--- src/rtl/cic_sample_buf.sv ---
// CIC output capture: shift-scale each strobed 32-bit word, narrow to OUT_W, and queue it in a FIFO
// drained over valid/ready. Optional saturation when narrowing: define CIC_SAMPLE_BUF_SAT_EN.
module cic_sample_buf #(
    parameter int unsigned DEPTH = 16,
    parameter int unsigned OUT_W = 16
) (
    input  logic                     clk,
    input  logic                     rst,
    input  logic [31:0]              in_data,
    input  logic                     in_valid,
    input  logic [4:0]               shift,
    input  logic                     flush,
    input  logic                     ovf_clr,
    output logic [OUT_W-1:0]         out_data,
    output logic                     out_valid,
    input  logic                     out_ready,
    output logic [$clog2(DEPTH):0]   level,
    output logic                     overflow
);

    localparam int unsigned AW = $clog2(DEPTH);
    localparam int unsigned PW = AW + 1;

    logic [OUT_W-1:0] mem_q [DEPTH];
    logic [PW-1:0]    wr_ptr_q, wr_ptr_d;
    logic [PW-1:0]    rd_ptr_q, rd_ptr_d;
    logic [PW-1:0]    level_q, level_d;
    logic [OUT_W-1:0] stage_q, stage_d;
    logic             stage_vld_q, stage_vld_d;
    logic             ovf_q, ovf_d;

    logic [31:0]      scaled;
    logic             full, empty, pop, wr_en, drop;

    // Stage 1: logical right shift, then narrow (truncate or saturate)
    always_comb begin
        scaled = in_data >> shift;
`ifdef CIC_SAMPLE_BUF_SAT_EN
        if ((scaled >> OUT_W) != 32'd0) begin
            stage_d = '1;
        end else begin
            stage_d = OUT_W'(scaled);
        end
`else
        stage_d = OUT_W'(scaled);
`endif
    end

    // Extra pointer MSB distinguishes full from empty when indices match
    always_comb begin
        empty = (wr_ptr_q == rd_ptr_q);
        full  = (wr_ptr_q[AW-1:0] == rd_ptr_q[AW-1:0]) && (wr_ptr_q[AW] != rd_ptr_q[AW]);
        pop   = !empty && out_ready;
        wr_en = stage_vld_q && (!full || pop) && !flush;
        drop  = stage_vld_q && full && !pop && !flush;
    end

    always_comb begin
        wr_ptr_d    = wr_ptr_q;
        rd_ptr_d    = rd_ptr_q;
        level_d     = level_q;
        stage_vld_d = in_valid;
        ovf_d       = ovf_q;

        if (flush) begin
            wr_ptr_d    = '0;
            rd_ptr_d    = '0;
            level_d     = '0;
            stage_vld_d = 1'b0;
        end else begin
            if (wr_en) begin
                wr_ptr_d = wr_ptr_q + PW'(1);
            end
            if (pop) begin
                rd_ptr_d = rd_ptr_q + PW'(1);
            end
            case ({wr_en, pop})
                2'b10:   level_d = level_q + PW'(1);
                2'b01:   level_d = level_q - PW'(1);
                default: level_d = level_q;
            endcase
        end

        // A drop in the same cycle as a clear keeps the flag set
        if (drop) begin
            ovf_d = 1'b1;
        end else if (ovf_clr) begin
            ovf_d = 1'b0;
        end
    end

    always_ff @(posedge clk or negedge rst) begin
        if (!rst) begin
            wr_ptr_q    <= '0;
            rd_ptr_q    <= '0;
            level_q     <= '0;
            stage_q     <= '0;
            stage_vld_q <= 1'b0;
            ovf_q       <= 1'b0;
        end else begin
            wr_ptr_q    <= wr_ptr_d;
            rd_ptr_q    <= rd_ptr_d;
            level_q     <= level_d;
            stage_vld_q <= stage_vld_d;
            ovf_q       <= ovf_d;
            if (in_valid) begin
                stage_q <= stage_d;
            end
        end
    end

    // Storage is reset so the head word reads 0 straight out of reset
    always_ff @(posedge clk or negedge rst) begin
        if (!rst) begin
            for (int unsigned i = 0; i < DEPTH; i++) begin
                mem_q[i] <= '0;
            end
        end else if (wr_en) begin
            mem_q[wr_ptr_q[AW-1:0]] <= stage_q;
        end
    end

    assign out_data  = mem_q[rd_ptr_q[AW-1:0]];
    assign out_valid = !empty;
    assign level     = level_q;
    assign overflow  = ovf_q;

endmodule

--- config.mk ---
export PLATFORM = asap7
export DESIGN_NAME = cic_sample_buf
export DESIGN_NICKNAME = d
export VERILOG_FILES = /design/src/rtl/cic_sample_buf.sv
export SDC_FILE = /design/constraint.sdc
export NUM_CORES = 1
export LEC_CHECK = 0
export BUFFER_PORTS_ARGS = -buffer_cell BUFx2_ASAP7_75t_R
export CORE_MARGIN = 1.2
export CORE_UTILIZATION = 46
export CORNER = WC
export CTS_BUF_LIST = BUFx4_ASAP7_75t_R BUFx8_ASAP7_75t_R
export CTS_CLUSTER_SIZE = 30
export DETAILED_ROUTE_END_ITERATION = 6
export GPL_TIMING_DRIVEN = 0
export PLACE_DENSITY = 0.67
export SYNTH_ARGS = -nofsm -noshare
export SYNTH_HDL_FRONTEND = slang
export SYNTH_SLANG_ARGS = --single-unit
export TNS_END_PERCENT = 20
--- constraint.sdc ---
# times in ps, capacitances in fF
create_clock -name clk -period 757 [get_ports clk]
set_input_delay 75.7 -clock clk [delete_from_list [all_inputs] [get_ports clk]]
set_output_delay 75.7 -clock clk [all_outputs]
set_load 5 [all_outputs]
==> impl_results.md, run 1 <==
* Final RePlAce weighted congestion at 0.643
* Clock skew at 8.46 ps
* Util after Layout at 52.5%
* Clock transition at the registers of the reported paths at 22 ps
* CTS tree: built
* M4 wire len at 898 um
* Crit-path max FO at 10
* Async set-reset flop share out of synthesis at 100%
* Clock Path Buffers at 3
* Fin crit period at 716 ps
* Least-Margin Pin Slew at 192 ps
* Full die area at 679 um2
* CP Capture Type: output port
* Ys Warns at 1
* Vias at 19.9k
* Cell variety after synth at 43
* FF+latch count, synth at 289
* Slowest cell on crit path: DFFASRHQNx1
* Cts bufs inserted at 37
* Number of buffers and inverters on the critical path at 4
* Fin. Hold Viols at 0
* Hold Worst Slack at 11.3 ps
* Startpoint types: register
* Largest delay share family, worst path: buffers and inverters
* Cells after synthesis at 1863
* Worst setup margin at 40.8 ps
* DRC violations left at 0
* Required @ worst endpoint at 681 ps
* Vias in the first global route at 17.5k
* Largest net degree at the start of global routing at 69
* CTS Sinks at 289
* DP Worst Slack at 94.1 ps
* Rel. slew slack at 40.2%
* Type of the worst setup path: reg2out
* Total inserted antenna cells at 0
* Hold path depth at 4
* Total power per unit cell area at 3050 mW/mm2
* Post-Syn Area at 257 um2
* Hold Crit Start: ovf_clr
* Core area at 554 um2
* Hold Path End: overflow$_DFFE_PN0P_
* RSZ-0062 raised after global routing: false
* Die width at 26.1 um
* Max Cap Viol at 0
* DR vias/cell at 8.10
* Share of cells above drive strength 1 at 36.5%
* # IOs at 66
* 1st-iter DRT viols at 385
* Worst reg2reg path endpoint: level[3]$_DFFE_PN0P_
* Status: finished clean
* Layout area overhead at 13.2%
* Post-Syn Area per Cell at 0.138 um2
* R2r worst-path depth at 11
* Root Driver: BUFx8
* Seq/Total Area, Yosys at 42.6%
* Slew Limit Fails at 0
* Worst skew pair latency at 120 ps
* GRT Overall Usage at 13.0%
* Worst VDD drop at 0.00123 V
* R2R Setup Slk at 83 ps
* Final wirelength at 7.37 mm
* DR WL/cell at 3.00 um
* Fin crit share at 94.6%
* Port Buffer Count at 61
* DRT Pass-1 Iters at 4
* Static Leak at 3.30 uW
* Final Net Count at 2305
* ANT nets after route at 0
* Routed M2 length at 2.49 mm
* Setup violations, final at 0
* Fmax at 1400 MHz
* Initial Util at 46.4%
* Critical path's most frequent cell: BUFx2
* RR Startpoint: rd_ptr_q[2]$_DFFE_PN0P_
* Worst EP arrival at 641 ps
* HPWL Detailed at 5.44 mm
* Die height at 26.1 um
* First-pass GRT wire length at 10.7 mm
* # H-tree levels at 2
* Primary FF master, synth: DFFASRHQNx1
* HP Class: in2reg
* Row count at 87
* M3 routed WL at 3.68 mm
* Cell Chain, Critical Path: BUFx3 > BUFx2 > BUFx2 > NAND2x1 > OA211x2 > AO21x1 > OA21x2 > AO21x1 > BUFx2
* CP max stage delay at 81 ps
* Overflow after GRT at 0
## Yosys cell counts (2+ instances only)
| master | number | share of area [%] |
|---|---|---|
| BUFx4f | 5 | 0.23 |
| AO211x2 | 4 | 0.36 |
| AND4x2 | 5 | 0.23 |
| AO22x1 | 13 | 0.66 |
| NAND2x2 | 5 | 0.28 |
| AND3x1 | 32 | 1.1 |
| BUFx12f | 6 | 0.61 |
| OR3x1 | 81 | 2.8 |
| DFFASRHQNx1 | 289 | 43 |
| FAx1 | 2 | 0.16 |
| BUFx6f | 8 | 0.45 |
| OR4x1 | 5 | 0.20 |
| BUFx3 | 34 | 1.2 |
| AOI21x1 | 151 | 6.8 |
| INVx1 | 177 | 3.0 |
| NAND2x1 | 281 | 9.6 |
| AOI22x1 | 3 | 0.17 |
| AOI211x1 | 12 | 0.82 |
| AND5x1 | 2 | 0.091 |
| AND3x2 | 3 | 0.12 |
| OAI21x1 | 23 | 1.0 |
| NOR2x1 | 11 | 0.37 |
| XOR2x2 | 7 | 0.44 |
| OR5x1 | 2 | 0.091 |
| OA211x2 | 157 | 7.1 |
| XNOR2x2 | 6 | 0.37 |
| AND4x1 | 7 | 0.28 |
| OA21x2 | 173 | 6.9 |
| AOI221x1 | 2 | 0.16 |
| AO21x1 | 55 | 1.9 |
| OR2x2 | 19 | 0.65 |
| BUFx2 | 105 | 3.0 |
| AO221x1 | 6 | 0.34 |
| AO32x1 | 3 | 0.14 |
| AND2x2 | 161 | 5.5 |
## routing by layer
metal,GRT usage (%),part of all wire [%]
M4,3.24,12
M5,3.59,3.9
M7,0.116,0.11
M3,27.3,50
M6,0,0.14
M2,29.2,34
## worst max path at each step
stage | from | endpoint | cells past startpoint
6_report | rd_ptr_q[1]$_DFFE_PN0P_ | out_data[0] | 9
5_1_grt | rd_ptr_q[1]$_DFFE_PN0P_ | out_data[0] | 9
4_1_cts | rd_ptr_q[0]$_DFFE_PN0P_ | out_data[2] | 9
3_5_place_dp | rd_ptr_q[2]$_DFFE_PN0P_ | level[3]$_DFFE_PN0P_ | 11
3_3_place_gp | rst | level[4]$_DFFE_PN0P_ | 1
2_1_floorplan | wr_ptr_q[3]$_DFFE_PN0P_ | level[3]$_DFFE_PN0P_ | 11
## per-stage QoR
step	power, uW	area [um2]	TNS [ps]	instances
2_1_floorplan	514	270	0	2151
3_3_place_gp	578	279	-68771	2386
3_5_place_dp	579	281	0	2390
4_1_cts	886	291	0	2455
5_1_grt	913	291	0	2455
6_report	888	291	0	2455
## registers in the layout, indices dropped and copies added, names as in the netlist
register     cells
stage_vld_q      1
mem_q          256
wr_ptr_q         5
overflow         1
rd_ptr_q         5
stage_q         16
level            5
## logic make-up (layout without fill, tap and decap cells)
group,after synthesis,in the layout,synth area share (%)
buffers and inverters,336,466,8.45
flip-flops,289,289,42.6
other,1,289,0.0170
AND/OR/NAND/NOR,615,615,21.2
AO/OA/AOI/OAI,607,607,26.8
XOR/XNOR,13,13,0.810
adder cells (fa/ha/maj),2,2,0.159
## worst reg2reg max path, stage delays in order (launching register included)
cell and delay, ps:
DFFASRHQNx1 81, BUFx3 53, XNOR2x2 66, AND5x1 46, OR3x1 50, BUFx2 41
FAx1 69, FAx1 81, XOR2x2 67, AND2x2 29, AO32x1 34, BUFx2 27
## cell type report
cell class | instances | area, um2
Sequential cell | 289 | 110
Buffer | 158 | 14.0
Multi-Input combinational cell | 1237 | 126
Inverter | 178 | 7.80
Tap cell | 174 | 5.07
Tie cell | 289 | 12.6
Clock buffer | 58 | 9.35
Timing Repair Buffer | 70 | 6.74
Fill cell | 3023 | 263
Clock inverter | 2 | 0.146
## cell usage in the layout (no fill, tap or decap), types with 12 or more instances in the layout
cell | synthesis | routed
OAI21x1 | 23 | 23
AO21x1 | 55 | 55
AND2x2 | 161 | 161
BUFx8 | 0 | 48
OA21x2 | 173 | 173
BUFx3 | 34 | 34
AND3x1 | 32 | 32
AOI211x1 | 12 | 12
OA211x2 | 157 | 157
OR2x2 | 19 | 19
NAND2x1 | 281 | 281
BUFx2 | 105 | 169
INVx1 | 177 | 177
AOI21x1 | 151 | 151
TIEHIx1 | 1 | 289
DFFASRHQNx1 | 289 | 289
OR3x1 | 81 | 81
AO22x1 | 13 | 13
## power breakdown
part | switching (uW) | internal [uW]
Sequential | 25.1 | 298
Clock | 127 | 184
Combinational | 141 | 109
## timing repair
action | 4_1_cts | 5_1_grt
endpoints found under the setup margin | 0 | 0
hold endpoints to repair | 48 | 0
hold buffers | 5 | 0
setup buffers | 0 | 0
Note: power is estimated with default switching activity, not from simulation.
==> run 2: changes to the inputs <==
Settings changed: CORE_UTILIZATION 46 to 62, PLACE_DENSITY 0.67 to 0.85.
==> run 2 against run 1 <==
Net effect: sequential share of layout area is essentially flat; setup slack lost 22 ps; sequential power is essentially flat; clock skew grew 8.1 ps; cell count shrank 0.41%; via count grew 0.78%; worst hold slack lost 1.9 ps; largest power group unchanged.
==> impl_results.md, run 2 (synthesized netlist as in run 1, its figures left out) <==
* Status: finished clean
* Initial Util at 63.4%
* Clock skew at 16.5 ps
* Largest register FFs at 256
* Fin. Hold Viols at 0
* DR WL/cell at 2.85 um
* RR Startpoint: rd_ptr_q[2]$_DFFE_PN0P_
* Full die area at 519 um2
* Routed M2 length at 2.00 mm
* Startpoint types: register
* Setup violations, final at 0
* Row count at 74
* Combined area of the multi-input logic cells at 126 um2
* CP Capture Type: output port
* Worst skew pair latency at 152 ps
* Worst EP arrival at 663 ps
* Cell Chain, Critical Path: BUFx3 > BUFx2 > BUFx2 > NAND2x1 > OA211x2 > OR3x1 > AND3x1 > OR2x2 > BUFx2
* Rel. slew slack at 45.4%
* Final RePlAce weighted congestion at 0.630
* Vias at 20.1k
* Reg with most FFs: mem_q
* GRT Overall Usage at 16.1%
* Util after Layout at 71.9%
* # H-tree levels at 2
* DRT Pass-1 Iters at 4
* Clock transition at the registers of the reported paths at 23 ps
* Required @ worst endpoint at 681 ps
* CP max stage delay at 81 ps
* Total setup buffers inserted after CTS at 0
* M3 routed WL at 3.37 mm
* DP Worst Slack at 97.7 ps
* Most frequent cells in the layout: DFFASRHQNx1, TIEHIx1, NAND2x1, INVx1, BUFx2
* Layout area overhead at 13.3%
* Fin crit period at 738 ps
* R2R Setup Slk at 94 ps
* Type of the worst setup path: reg2out
* Die height at 22.8 um
* Slew Limit Fails at 0
* Fmax at 1350 MHz
* Final setup TNS at 0 ps
* Final wirelength at 6.96 mm
* 1st-iter DRT viols at 583
* Largest net degree at the start of global routing at 74
* HP Class: in2async
* Post-route design area at 292 um2
* Port Buffer Count at 61
* Largest delay share family, worst path: buffers and inverters
* Number of buffers and inverters on the critical path at 4
* Slowest cell on crit path: DFFASRHQNx1
* R2r worst-path depth at 11
* RSZ-0062 raised after global routing: false
* Area occupied by registers at 110 um2
* Placed instance area at 281 um2
* Worst reg2reg path endpoint: level[3]$_DFFE_PN0P_
* Total power per unit cell area at 3080 mW/mm2
* Die width at 22.8 um
* Final Net Count at 2313
* HPWL Detailed at 5.18 mm
* # IOs at 66
* Total inserted antenna cells at 0
* Overflow after GRT at 0
* Root Driver: BUFx4
* Cts hold-fix bufs at 10
* DR vias/cell at 8.20
* Critical path's most frequent cell: BUFx2
* PostCTS Resize Cnt at 0
* ANT nets after route at 0
* CTS Sinks at 289
* M4 wire len at 1.27 mm
* Cts bufs inserted at 38
* Share of cells above drive strength 1 at 37.0%
* First-pass GRT wire length at 10.3 mm
* DRC violations left at 0
* Worst setup margin at 18.8 ps
* Fin cells at 2445
* Worst VDD drop at 0.00172 V
* Biggest registers after layout: mem_q: 256 flops, stage_q: 16 flops
* Vias in the first global route at 17.9k
* Max Cap Viol at 0
* Least-Margin Pin Slew at 175 ps
* Static Leak at 3.32 uW
* Crit-path max FO at 10
* Fin crit share at 97.5%
* CTS tree: built
* Clock Path Buffers at 3
* # fillers at 1993
* Core area at 406 um2
* Placed Cells at 2364
## run 2: per-layer routing
layer / GRT usage [%] / vias up / part of all wire [%]
M1: - / 6785 / -
M2: 36.7 / 10830 / 29
M3: 32.6 / 2176 / 48
M4: 5.42 / 249 / 18
M5: 4.53 / 10 / 4.3
M6: 0.157 / 0 / 0.34
M7: 0 / - / 0
## run 2: tightest hold or removal path: stages
cell and delay (ps):
BUFx2 19, BUFx2 23, BUFx8 28, BUFx2 59
## run 2: worst max-delay path by stage
stage | slack [ps] | cells past startpoint | from | endpoint
final | 19 | 9 | rd_ptr_q[0]$_DFFE_PN0P_ | out_data[7]
after global routing | 0.06 | 9 | rd_ptr_q[0]$_DFFE_PN0P_ | out_data[5]
after CTS | 24 | 9 | rd_ptr_q[0]$_DFFE_PN0P_ | out_data[5]
after detailed placement | 98 | 11 | rd_ptr_q[2]$_DFFE_PN0P_ | level[3]$_DFFE_PN0P_
after global placement | -228 | 1 | rst | stage_q[5]$_DFFE_PN0P_
after floorplan | 141 | 11 | wr_ptr_q[3]$_DFFE_PN0P_ | level[3]$_DFFE_PN0P_
## run 2: through the flow
| stage | hold WS [ps] | total power, uW |
|---|---|---|
| 3_3_place_gp | 81.0 | 574 |
| 2_1_floorplan | 47.5 | 514 |
| 4_1_cts | 2.41 | 892 |
| 5_1_grt | 0.0958 | 919 |
| 6_report | 9.35 | 899 |
| 3_5_place_dp | 79.0 | 576 |
## run 2: layout make-up
cell class,instances,area share (%)
Buffer,158,4.79
Clock buffer,61,3.26
Clock inverter,8,0.210
Inverter,178,2.68
Multi-Input combinational cell,1237,43.2
Sequential cell,289,37.6
Tap cell,148,1.48
Tie cell,289,4.34
Timing Repair Buffer,77,2.46
## run 2: power breakdown
part	internal, uW	total, uW	switching (uW)
clock	189	322	133
sequential	298	323	24.5
combinational	109	253	142
